$ cat src/rtl/riscv_pkg.sv
// Shared RISC-V constants, return-address-stack op classes and the pre-decode entry
// format used by the fetch pre-decode stage.
package riscv_pkg;

    localparam int unsigned XLEN = 32;
    localparam int unsigned ILEN = 32;

    localparam logic [6:0] OPC_JAL  = 7'b1101111;
    localparam logic [6:0] OPC_JALR = 7'b1100111;

    typedef enum logic [1:0] {
        RAS_NONE     = 2'd0,
        RAS_CALL     = 2'd1,
        RAS_RET      = 2'd2,
        RAS_CALL_RET = 2'd3
    } ras_op_cls_t;

    // One buffered instruction with its classification captured at entry
    typedef struct packed {
        logic [XLEN-1:0] pc;
        logic [ILEN-1:0] instr;
        ras_op_cls_t     cls;
        logic            is_jal;
        logic [XLEN-1:0] jal_target;
    } pd_entry_t;

    function automatic logic is_link_reg(input logic [4:0] r, input logic x5_en);
        return (r == 5'd1) || (x5_en && (r == 5'd5));
    endfunction

endpackage

$ cat src/rtl/predecode_classify.sv
// Combinational classifier: sorts an instruction into a RAS op class and
// computes the JAL target.
module predecode_classify
    import riscv_pkg::*;
#(
    parameter bit LINK_X5_EN = 1'b1
) (
    input  logic [ILEN-1:0] instr,
    input  logic [XLEN-1:0] pc,
    output ras_op_cls_t     cls,
    output logic            is_jal,
    output logic [XLEN-1:0] jal_target
);

    logic [6:0]      opcode;
    logic [4:0]      rd;
    logic [4:0]      rs1;
    logic            rd_link;
    logic            rs1_link;
    logic [XLEN-1:0] j_imm;

    assign opcode   = instr[6:0];
    assign rd       = instr[11:7];
    assign rs1      = instr[19:15];
    assign rd_link  = is_link_reg(rd, LINK_X5_EN);
    assign rs1_link = is_link_reg(rs1, LINK_X5_EN);

    assign j_imm = {{(XLEN-21){instr[31]}}, instr[31], instr[19:12], instr[20], instr[30:21], 1'b0};
    assign jal_target = pc + j_imm;

    // JALR with both link registers: a differing pair is a coroutine swap (pop then push)
    always_comb begin
        cls    = RAS_NONE;
        is_jal = 1'b0;
        case (opcode)
            OPC_JAL: begin
                is_jal = 1'b1;
                cls    = rd_link ? RAS_CALL : RAS_NONE;
            end
            OPC_JALR: begin
                if (!rd_link && rs1_link) begin
                    cls = RAS_RET;
                end else if (rd_link && !rs1_link) begin
                    cls = RAS_CALL;
                end else if (rd_link && rs1_link) begin
                    cls = (rd != rs1) ? RAS_CALL_RET : RAS_CALL;
                end
            end
            default: ;
        endcase
    end

endmodule

$ cat src/rtl/fetch_predecode.sv
// Registered pre-decode stage with a main + skid buffer; drives RAS push/pop and
// early redirects for JAL targets and RAS-predicted returns.
module fetch_predecode
    import riscv_pkg::*;
#(
    parameter bit LINK_X5_EN = 1'b1,
    parameter bit SKID_EN    = 1'b1
) (
    input  logic            clk,
    input  logic            reset_n,
    input  logic            flush,
    input  logic            in_valid,
    output logic            in_ready,
    input  logic [XLEN-1:0] in_pc,
    input  logic [ILEN-1:0] in_instr,
    output logic            out_valid,
    input  logic            out_ready,
    output logic [XLEN-1:0] out_pc,
    output logic [ILEN-1:0] out_instr,
    output logic            out_redirect,
    output logic [XLEN-1:0] out_target,
    output logic            ras_push,
    output logic            ras_pop,
    output logic [XLEN-1:0] ras_return_addr,
    input  logic [XLEN-1:0] ras_predicted_return,
    input  logic            ras_valid
);

    pd_entry_t   main_q, main_d;
    pd_entry_t   skid_q, skid_d;
    logic        main_valid, main_valid_d;
    logic        skid_valid, skid_valid_d;
    pd_entry_t   in_entry;
    ras_op_cls_t in_cls;
    logic        in_is_jal;
    logic [XLEN-1:0] in_jal_target;
    logic        in_fire;
    logic        out_fire;

    predecode_classify #(
        .LINK_X5_EN (LINK_X5_EN)
    ) u_classify (
        .instr      (in_instr),
        .pc         (in_pc),
        .cls        (in_cls),
        .is_jal     (in_is_jal),
        .jal_target (in_jal_target)
    );

    assign in_entry = '{pc: in_pc, instr: in_instr, cls: in_cls,
                        is_jal: in_is_jal, jal_target: in_jal_target};

    assign in_ready  = SKID_EN ? !skid_valid : (!main_valid || out_ready);
    assign in_fire   = in_valid && in_ready;
    assign out_valid = main_valid;
    assign out_fire  = out_valid && out_ready;

    // Buffer next-state: flush wins, then drain/refill, then fill
    always_comb begin
        main_d       = main_q;
        skid_d       = skid_q;
        main_valid_d = main_valid;
        skid_valid_d = skid_valid;
        if (flush) begin
            main_valid_d = 1'b0;
            skid_valid_d = 1'b0;
        end else if (out_fire) begin
            if (skid_valid) begin
                main_d       = skid_q;
                skid_valid_d = 1'b0;
            end else begin
                main_valid_d = in_fire;
                if (in_fire) begin
                    main_d = in_entry;
                end
            end
        end else if (in_fire) begin
            if (!main_valid) begin
                main_valid_d = 1'b1;
                main_d       = in_entry;
            end else if (SKID_EN) begin
                skid_valid_d = 1'b1;
                skid_d       = in_entry;
            end
        end
    end

    always_ff @(posedge clk or negedge reset_n) begin
        if (!reset_n) begin
            main_valid <= 1'b0;
            skid_valid <= 1'b0;
            main_q     <= '0;
            skid_q     <= '0;
        end else begin
            main_valid <= main_valid_d;
            skid_valid <= skid_valid_d;
            main_q     <= main_d;
            skid_q     <= skid_d;
        end
    end

    assign out_pc          = main_q.pc;
    assign out_instr       = main_q.instr;
    assign ras_return_addr = main_q.pc + XLEN'(4);

    // Redirect/target from main; RAS ops only on a retiring, non-flushed entry
    always_comb begin
        out_redirect = 1'b0;
        out_target   = '0;
        ras_push     = 1'b0;
        ras_pop      = 1'b0;
        if (main_valid) begin
            if (main_q.is_jal) begin
                out_redirect = 1'b1;
                out_target   = main_q.jal_target;
            end else if (main_q.cls == RAS_RET || main_q.cls == RAS_CALL_RET) begin
                out_redirect = ras_valid;
                out_target   = ras_predicted_return;
            end
            if (out_fire && !flush) begin
                ras_push = (main_q.cls == RAS_CALL) || (main_q.cls == RAS_CALL_RET);
                ras_pop  = (main_q.cls == RAS_RET)  || (main_q.cls == RAS_CALL_RET);
            end
        end
    end

endmodule
$ cat config.mk
export PLATFORM = ihp-sg13g2
export DESIGN_NAME = fetch_predecode
export DESIGN_NICKNAME = d
export VERILOG_FILES = /design/src/rtl/riscv_pkg.sv /design/src/rtl/predecode_classify.sv /design/src/rtl/fetch_predecode.sv
export SDC_FILE = /design/constraint.sdc
export NUM_CORES = 1
export LEC_CHECK = 0
export BUFFER_PORTS_ARGS = -buffer_cell sg13g2_buf_2
export CORE_ASPECT_RATIO = 0.8
export CORE_MARGIN = 30
export CORE_UTILIZATION = 53
export CTS_CLUSTER_SIZE = 8
export DETAILED_ROUTE_END_ITERATION = 6
export HOLD_SLACK_MARGIN = 0.1
export PLACE_DENSITY = 0.75
export SYNTH_ARGS = -nofsm -noshare
export SYNTH_HDL_FRONTEND = slang
export SYNTH_SLANG_ARGS = --single-unit
$ cat constraint.sdc
create_clock -name clk -period 2.4 [get_ports clk]
set_input_delay 0.24 -clock clk [delete_from_list [all_inputs] [get_ports clk]]
set_output_delay 0.24 -clock clk [all_outputs]
set_load 0.1 [all_outputs]
# Word-level counts from Yosys, hierarchy flattened
# Index checks and enable logic that the tools add are counted.
classes:
  eq_ne: 12
  mux: 30
  reduce_logical: 22
  bitwise_logic: 2
  n_addsub: 2
ops:
  columns: ["operator", "count"]
  rows:
  - ["$mux W99", 5]
  - ["$mux W32", 3]
  - ["$add A32 B3 Y32 const B", 1]
  - ["$add A32 B32 Y32", 1]
  - ["$mux W1", 17]
  - ["$eq A7 B7 Y1 const B", 2]
  - ["$eq A5 B1 Y1 const B", 2]
  - ["$eq A5 B3 Y1 const B", 2]
  - ["$mux W2", 4]
  - ["$reduce_and A4 Y1", 2]
  - ["$logic_and A1 B1 Y1", 6]
  - ["$reduce_bool A3 Y1", 2]
  - ["$ne A5 B5 Y1", 1]
  - ["$eq A2 B2 Y1 const B", 2]
  - ["$logic_not A1 Y1", 4]
  - ["$logic_or A1 B1 Y1", 4]
  - ["$pmux W2 S2", 1]
  - ["$reduce_and A2 Y1", 2]
  - ["$reduce_bool A2 Y1", 2]
  - ["$ne A3 B3 Y1 const B", 1]
  - ["$eq A2 B1 Y1 const B", 1]
  - ["$ne A2 B1 Y1 const B", 1]
  - ["$not A1 Y1", 2]
word_totals:
  register_bits: 200
  inputBits: 102
  output_inout_bits: 133
  elab_cells: 80

# Depth between registers and ports, before layout
# Gate-level depths: netlist of run 1.
logic_depth:
  ltp_word: 10
  mapped_depth: 13
  depth_no_buf: 9

# Hierarchy
# From an unflattened synthesis of run 1, not the netlist that was laid out.
unflattened:
  cells_unflattened: 1213
  area_unflattened_um2: 20161.9
modules_own_cells:
  columns: ["module", "seq_area_each_um2", "n_inst", "cells_each", "area_per_inst_um2"]
  rows:
  - ["fetch_predecode", 9797.8, 1, 991, 17785.4]
  - ["predecode_classify", 0.0, 1, 222, 2376.6]

# Worst setup path after synthesis of run 1
# OpenSTA, ideal clock, no wires.
synth_path:
  kind: "reg-to-output"
  from: "register main_q, in the netlist out_pc[3]"
  to: "output ras_return_addr[29]"
  stages_incl_launch_ff: 14
  slack_ns: -0.197
  arrival_time_ns: 2.357
  path_buffers: 4
  required_time_ns: 2.160
  cell_sequence: "dfrbpq_1 > and4_2 > and3_1 > buf_4 > and4_1 > buf_8 > nand4_1 > nor2_2 > and3_1 > buf_8 > and2_2 > buf_8 > and4_1 > xor2_1"
synth_via:
  elab_chain_len: 1
synth_rtl:
  columns: ["item", "line_no", "rtl"]
  rows:
  - ["start: declaration", "fetch_predecode.sv:29", "pd_entry_t main_q, main_d;"]
  - ["start signal: assignment", "fetch_predecode.sv:97", "main_q <= main_d;"]
  - ["$add A32 B3 Y32", "fetch_predecode.sv:104", "assign ras_return_addr = main_q.pc + XLEN'(4);"]
  - ["end: declaration", "fetch_predecode.sv:24", "output logic [XLEN-1:0] ras_return_addr,"]
# No other way between the ends.

# Worst setup path after layout of run 1
layout_path:
  from: "register main_q, in the netlist out_pc[4]"
  to: "output ras_return_addr[29]"
# The elaborated chain is that of the path after synthesis.

==> summary.txt, run 1 <==
Status
  – Status: finished, violations left
  – Failing checks: fanout limit

Synth
  – Warnings, synthesis: 1
  – Syn Nets: 1454
  – Synth unique cells: 34
  – Most frequent cells after synthesis: dfrbpq_1, buf_1, nand2_1, o21ai_1, a21oi_1
  – Mean post-synth cell area: 15.3 um2
  – Synth top area cells: dfrbpq_1, o21ai_1, buf_1
  – Post-Syn Instances: 1352
  – Register area share after synthesis: 46.8%
  – Post-synthesis cell type with the largest combined area: dfrbpq_1
  – Main synth FF type: dfrbpq_1
  – Flops & latches, synth: 198
  – Post-synth top area share: 46.8%
  – Top-count cell post-synth: dfrbpq_1
  – Synth Cell Area: 20700 um2

Floorplan
  – Die Footprint: 66600 um2
  – Tap cells: 0
  – CORE AREA: 38400 um2
  – Initial Utilization: 54.0%
  – FP Rows: 46
  – Die Span X: 281 um
  – I/O pins: 235
  – DIE HEIGHT: 237 um

Timing
  – Final period demand of the worst path: 2360 ps
  – Crit share post-route: 98.2%
  – Skew final: 20.6 ps
  – Relative slew slack: 83.2%
  – Slew Limit Fails: 0
  – Setup TNS Final: 0 ps
  – Endpoints failing hold: 0
  – Fmax: 0.424 GHz
  – RSZ-0062 raised after global routing: yes
  – Max-fanout violation count: 1
  – Worst slew pin tran: 422 ps
  – Setup violators final: 0

Global routing
  – Congestion Overflow GR: 0
  – First-pass GRT wire length: 74.6 mm
  – Vias in the first global route: 10500
  – Largest net degree at the start of global routing: 17
  – Initial antenna violation count: 0
  – All-Layer GR Usage: 9.59%

Setup path
  – CP Capture Type: primary output
  – Buffers plus inverters on the worst setup path: 1
  – CP Data Required Time: 2160 ps
  – CP max stage delay: 200 ps
  – CP Launch Type: flip-flop
  – CP cell instances: and4_2 -> and3_2 -> and4_1 -> nand4_1 -> nor2_2 -> and3_2 -> and2_2 -> and4_1 -> xor2_1 -> buf_8
  – CP max FO: 4
  – CP max stage cell: dfrbpq_2
  – Worst Path Arrival: 2120 ps
  – Kind of critical path: flip-flop to primary output
  – Cell family with most CP delay: simple AND/OR/NAND/NOR gates

Clock network
  – Clock sink total: 198
  – Num CTS Buffers: 49
  – Clock Latency Late Sink: 380 ps
  – H-tree Lvls: 5
  – CTS tree: built
  – Clock buffer depth: 3
  – CTS root buf: buf_8
  – Clock transition at path regs: 30 ps

Final layout
  – Final Non-Filler Cells: 1662
  – Number of antenna diodes: 0
  – Share of layout cells above drive strength 1: 19.1%
  – Area grow syn2layout: 20.7%
  – Final Net Count: 1760

Route
  – Via/cell ratio: 6.23
  – Routed WL: 50.4 mm
  – Vias: 10400
  – Antenna Nets Post-Route: 0
  – Drt first pass iters: 4
  – Violation count after the first detailed-route iteration: 419
  – Drt wl/cell: 30.4 um
  – DRC: 0

Power and ir drop
  – Sequential share of power: 51.5%
  – Switching share of power: 27.5%
  – Peak VDD IR: 8.60 mV
  – Clock network power share: 26.6%
  – Combinational Power Share: 22.0%
  – Power Internal: 8.21 mW
  – Total power: 11.3 mW
  – Sw Pwr: 3.12 mW
  – PwrDens: 453 nW/um2
  – Pleak: 1020 nW

Place
  – Final HPWL DP: 40.2 mm
  – IO buf count: 234
  – Placed Instances: 1549
  – Routability Congestion: 0.592

Job
  – Max cap viols: 0

Worst hold path
  – Worst hold-check path type: input port to flip-flop
[registers in the layout (all words and copies together), names as in the netlist]
| signal | flops |
|---|---|
| out_instr | 32 |
| skid_valid | 1 |
| out_pc | 32 |
| out_valid | 1 |
| skid_q | 98 |
| main_q | 34 |
[power groups by stage]
stage / logic (mW) / registers (mW) / clock network [mW]
final: 2.49 / 5.84 / 3.01
after global routing: 2.64 / 5.90 / 3.17
after CTS: 2.44 / 5.84 / 3.02
after detailed placement: 2.39 / 5.87 / 0
after global placement: 2.35 / 5.85 / 0
after floorplan: 1.91 / 5.74 / 0
[per-stage QoR]
stage / setup slack (ps) / utilization (%) / hold slack, ps / instance area (um2)
finish: 42.2 / 65.2 / 132 / 25000
global route: -98.1 / 65.2 / 101 / 25000
CTS: 10.0 / 64.4 / 101 / 24700
detailed placement: 117 / 58.8 / 275 / 22600
global placement: 202 / 58.8 / 271 / 22600
floorplan: -122 / - / 260 / 20700
[layer usage]
layer / part of all wire, % / track usage, % / routed length, um
Metal2: 49 / 21.6 / 24500
Metal3: 50 / 17.2 / 25000
Metal4: 1.8 / 0 / 918
Metal5: 0 / 0 / 0
[area by class of cell]
type / count / area [um2]
Sequential cell: 198 / 9710
Fill cell: 1885 / 13400
Clock inverter: 6 / 32.7
Clock buffer: 49 / 1500
Inverter: 29 / 158
Timing Repair Buffer: 445 / 4200
Multi-Input combinational cell: 935 / 9420
[logic make-up after synthesis]
group	share of synthesized area, %
compound gates	14.8
flops	46.8
xor+xnor	5.11
buf+inv	7.77
simple gates	19.8
mux	5.69
[timing repair]
action | 4_1_cts | 5_1_grt
cloned | 0 | 0
gates resized for setup | 6 | 12
setup buffers | 8 | 8
endpoints found under the hold margin | 32 | 10
pin swaps | 3 | 4
hold buffers | 32 | 10
endpoints found under the setup margin | 11 | 10
[layout by cell type (no fill, tap or decap), types with 40 or more instances in the layout]
cell type / instances
nand2_1: 170
xnor2_1: 52
dlygate4sd3_1: 42
o21ai_1: 151
a22oi_1: 40
and2_1: 69
buf_2: 241
a21oi_1: 106
mux2_1: 65
nor2_1: 64
buf_1: 149
dfrbpq_1: 194
[path summary, 6_finish.rpt]
| check | start | to | slack [ps] | depth (start not counted) |
|---|---|---|---|---|
| max | out_pc[4]$_DFFE_PN0P_ | ras_return_addr[29] | 40 | 10 |
| min | in_instr[27] | skid_q[62]$_DFFE_PN0P_ | 130 | 2 |
| max reg2reg | out_valid$_DFFE_PN0P_ | main_q[4]$_DFFE_PN0P_ | 770 | 9 |
| min reg2reg | skid_q[23]$_DFFE_PN0P_ | skid_q[23]$_DFFE_PN0P_ | 280 | 2 |
| max in group asynchronous | reset_n | out_pc[3]$_DFFE_PN0P_ | 1190 | 5 |
| min in group asynchronous | reset_n | skid_q[35]$_DFFE_PN0P_ | 470 | 2 |
No activity file was read; power rests on OpenSTA's default activity.
==> inputs of run 2 (changes only) <==
Clock period 2.4 ns to 2.61 ns, I/O delays scaled along.
==> run 2 against run 1 <==
The flow still finishes with violations (fanout limit). Combinational power shrank 8.4%. Clock skew grew 3.6 ps. Critical path depth grew 6. Sequential share of layout area is essentially flat. Critical endpoint is now ras_return_addr[14]. Largest cell class unchanged.
==> summary.txt, run 2 (synthesized netlist as in run 1, its figures left out) <==
Place
  – Placed Instances: 1544 (-0.32%)
  – Area after DPL: 22500 um2 (-0.38%)
  – IO buf count: 234 (unchanged)
  – Final HPWL DP: 39.7 mm (-1.2%)
  – Routability Congestion: 0.602 (+1.7%)

Clock network
  – CTS tree: built
  – H-tree Lvls: 5 (unchanged)
  – Clock transition at path regs: 30 ps (about the same)
  – Clock Latency Late Sink: 390 ps (about the same)
  – Num CTS Buffers: 49 (unchanged)
  – Clock sink total: 198 (unchanged)
  – Clock buffer depth: 3 (unchanged)
  – CTS root buf: buf_8

Power and ir drop
  – Pleak: 1020 nW (+0.19%)
  – Peak VDD IR: 7.57 mV (-12%)
  – PwrDens: 417 nW/um2 (-8.0%)

Route
  – Routed WL: 49.9 mm (-1.0%)
  – Via/cell ratio: 6.17 (-1.0%)
  – Drt first pass iters: 4 (unchanged)
  – Drt wl/cell: 30.0 um (-1.1%)
  – Vias: 10300 (-0.90%)
  – Antenna Nets Post-Route: 0 (unchanged)
  – DRC: 0 (unchanged)
  – Violation count after the first detailed-route iteration: 546 (+30%)

Setup path
  – Buffers plus inverters on the worst setup path: 11 (+10)
  – Crit path top cell by count: buf_1
  – CP Data Required Time: 2350 ps (+190 ps)
  – Kind of critical path: flip-flop to primary output
  – Register-to-register setup slack: 930 ps (+160 ps)
  – Critical Path Stages: 16 (+6)
  – CP max stage cell: and4_2
  – Reg2Reg Launch Point: skid_valid$_DFFE_PN0P_
  – CP Capture Type: primary output
  – CP max stage delay: 220 ps (+20 ps)
  – CP max FO: 6 (+2)
  – CP Launch Type: flip-flop
  – Worst r2r path cells: 9 (unchanged)
  – RR Endpoint: out_pc[3]$_DFFE_PN0P_
  – Worst Path Arrival: 2280 ps (+160 ps)
  – Cell family with most CP delay: buffers and inverters
  – CP cell instances: and4_2 -> and3_2 -> and4_2 -> nand4_1 -> buf_1 -> buf_1 -> buf_1 -> buf_1 -> buf_1 -> buf_1 -> buf_1 -> buf_1 -> buf_1 -> buf_1 -> xnor2_1 -> buf_8

Timing
  – Fmax: 0.394 GHz
  – Relative slew slack: 75.8% (-7.3 points)
  – RSZ-0062 raised after global routing: yes
  – WHS: 127 ps (-5.35 ps)
  – Max-fanout violation count: 1 (unchanged)
  – Skew final: 24.3 ps (+3.65 ps)
  – Setup violators final: 0 (unchanged)
  – Slew Limit Fails: 0 (unchanged)
  – Worst slew pin tran: 606 ps (+183 ps)
  – Final period demand of the worst path: 2540 ps
  – Endpoints failing hold: 0 (unchanged)
  – Crit share post-route: 97.2%

Job
  – Max cap viols: 0 (unchanged)

Final layout
  – Final instance area: 25000 um2 (-0.10%)
  – Final Net Count: 1762 (+0.11%)
  – Number of antenna diodes: 0 (unchanged)
  – Biggest regs: skid_q x98, main_q x34
  – Commonest non-fill, non-tap cells in the layout: buf_2, dfrbpq_1, nand2_1
  – Area grow syn2layout: 20.6%
  – Final Non-Filler Cells: 1664 (+0.12%)
  – Largest Register: skid_q
  – Max reg flops: 98 (unchanged)
  – Share of layout cells above drive strength 1: 18.4% (-0.68 points)
  – Most common cell after layout, fill and taps aside: buf_2

Global routing
  – Vias in the first global route: 10500 (-0.26%)
  – Largest net degree at the start of global routing: 17 (unchanged)
  – First-pass GRT wire length: 74.2 mm (-0.51%)
  – Initial antenna violation count: 0 (unchanged)
  – Congestion Overflow GR: 0 (unchanged)
  – All-Layer GR Usage: 9.57% (-0.024 points)

Worst hold path
  – WHS Path Cells: 2 (unchanged)
  – Worst Hold Path EP: skid_q[87]$_DFFE_PN0P_
  – Hold_sp: in_pc[20]
  – Worst hold-check path type: input port to flip-flop

Floorplan
  – Tap cells: 0 (unchanged)
  – DIE HEIGHT: 237 um (unchanged)
  – Initial Utilization: 54.0% (unchanged)
  – Die Footprint: 66600 um2 (unchanged)
  – FP Rows: 46 (unchanged)
  – Die Span X: 281 um (unchanged)
  – CORE AREA: 38400 um2 (unchanged)
  – I/O pins: 235 (unchanged)

Status
  – Failing checks: fanout limit
  – Status: finished, violations left
## run 2: cell types whose count changed in the layout (fill, tap and decap cells not counted), sizes merged
cell,previous run,this run
dlygate4sd3,42,41
buf,452,455
## run 2: metal layers
metal	share of wire [%]	global-route usage (%)	wire length, um	vias up
Metal5	0.070	0	35	-
Metal1	-	-	-	5299
Metal2	47	21.0	23700	4782
Metal4	2.2	0.0916	1110	2
Metal3	50	17.6	25100	185
## run 2: final cells by class
cell class | instances | area [um2]
fill | 1890 | 13400
inverter | 29 | 158
multi-input combinational | 935 | 9420
sequential | 198 | 9710
clock inverter | 6 | 32.7
timing repair buffer | 447 | 4170
clock buffer | 49 | 1500
## run 2: worst max path at each step
stage	startpoint	end
floorplan	out_pc[3]$_DFFE_PN0P_	ras_return_addr[29]
global placement	out_pc[3]$_DFFE_PN0P_	ras_return_addr[29]
detailed placement	out_pc[3]$_DFFE_PN0P_	ras_return_addr[29]
CTS	out_pc[3]$_DFFE_PN0P_	ras_return_addr[29]
global route	out_pc[2]$_DFFE_PN0P_	ras_return_addr[14]
finish	out_pc[2]$_DFFE_PN0P_	ras_return_addr[14]
## run 2: where the power goes
part	total [mW]	internal, mW	switching, mW
registers	5.36	5.05	0.307
clock network	2.77	1.83	0.943
logic	2.28	0.671	1.61
total	10.4	7.55	2.86
## run 2: what timing repair did
| item | in CTS | in global routing |
|---|---|---|
| gates resized for setup | 5 | 19 |
| setup endpoints to repair | 2 | 14 |
| pin swaps | 1 | 4 |
| endpoints found under the hold margin | 23 | 18 |
| hold buffers | 23 | 18 |
| setup buffers | 11 | 13 |
## run 2: metrics by stage
stage / utilization [%] / worst slack [ps] / TNS, ps / power [mW]
2_1_floorplan: - / 18.2 / 0 / 7.03
3_3_place_gp: 58.6 / 335 / 0 / 7.53
3_5_place_dp: 58.6 / 293 / 0 / 7.58
4_1_cts: 63.8 / 6.65 / 0 / 10.4
5_1_grt: 65.1 / -125 / -397 / 10.8
6_report: 65.1 / 72.3 / 0 / 10.4
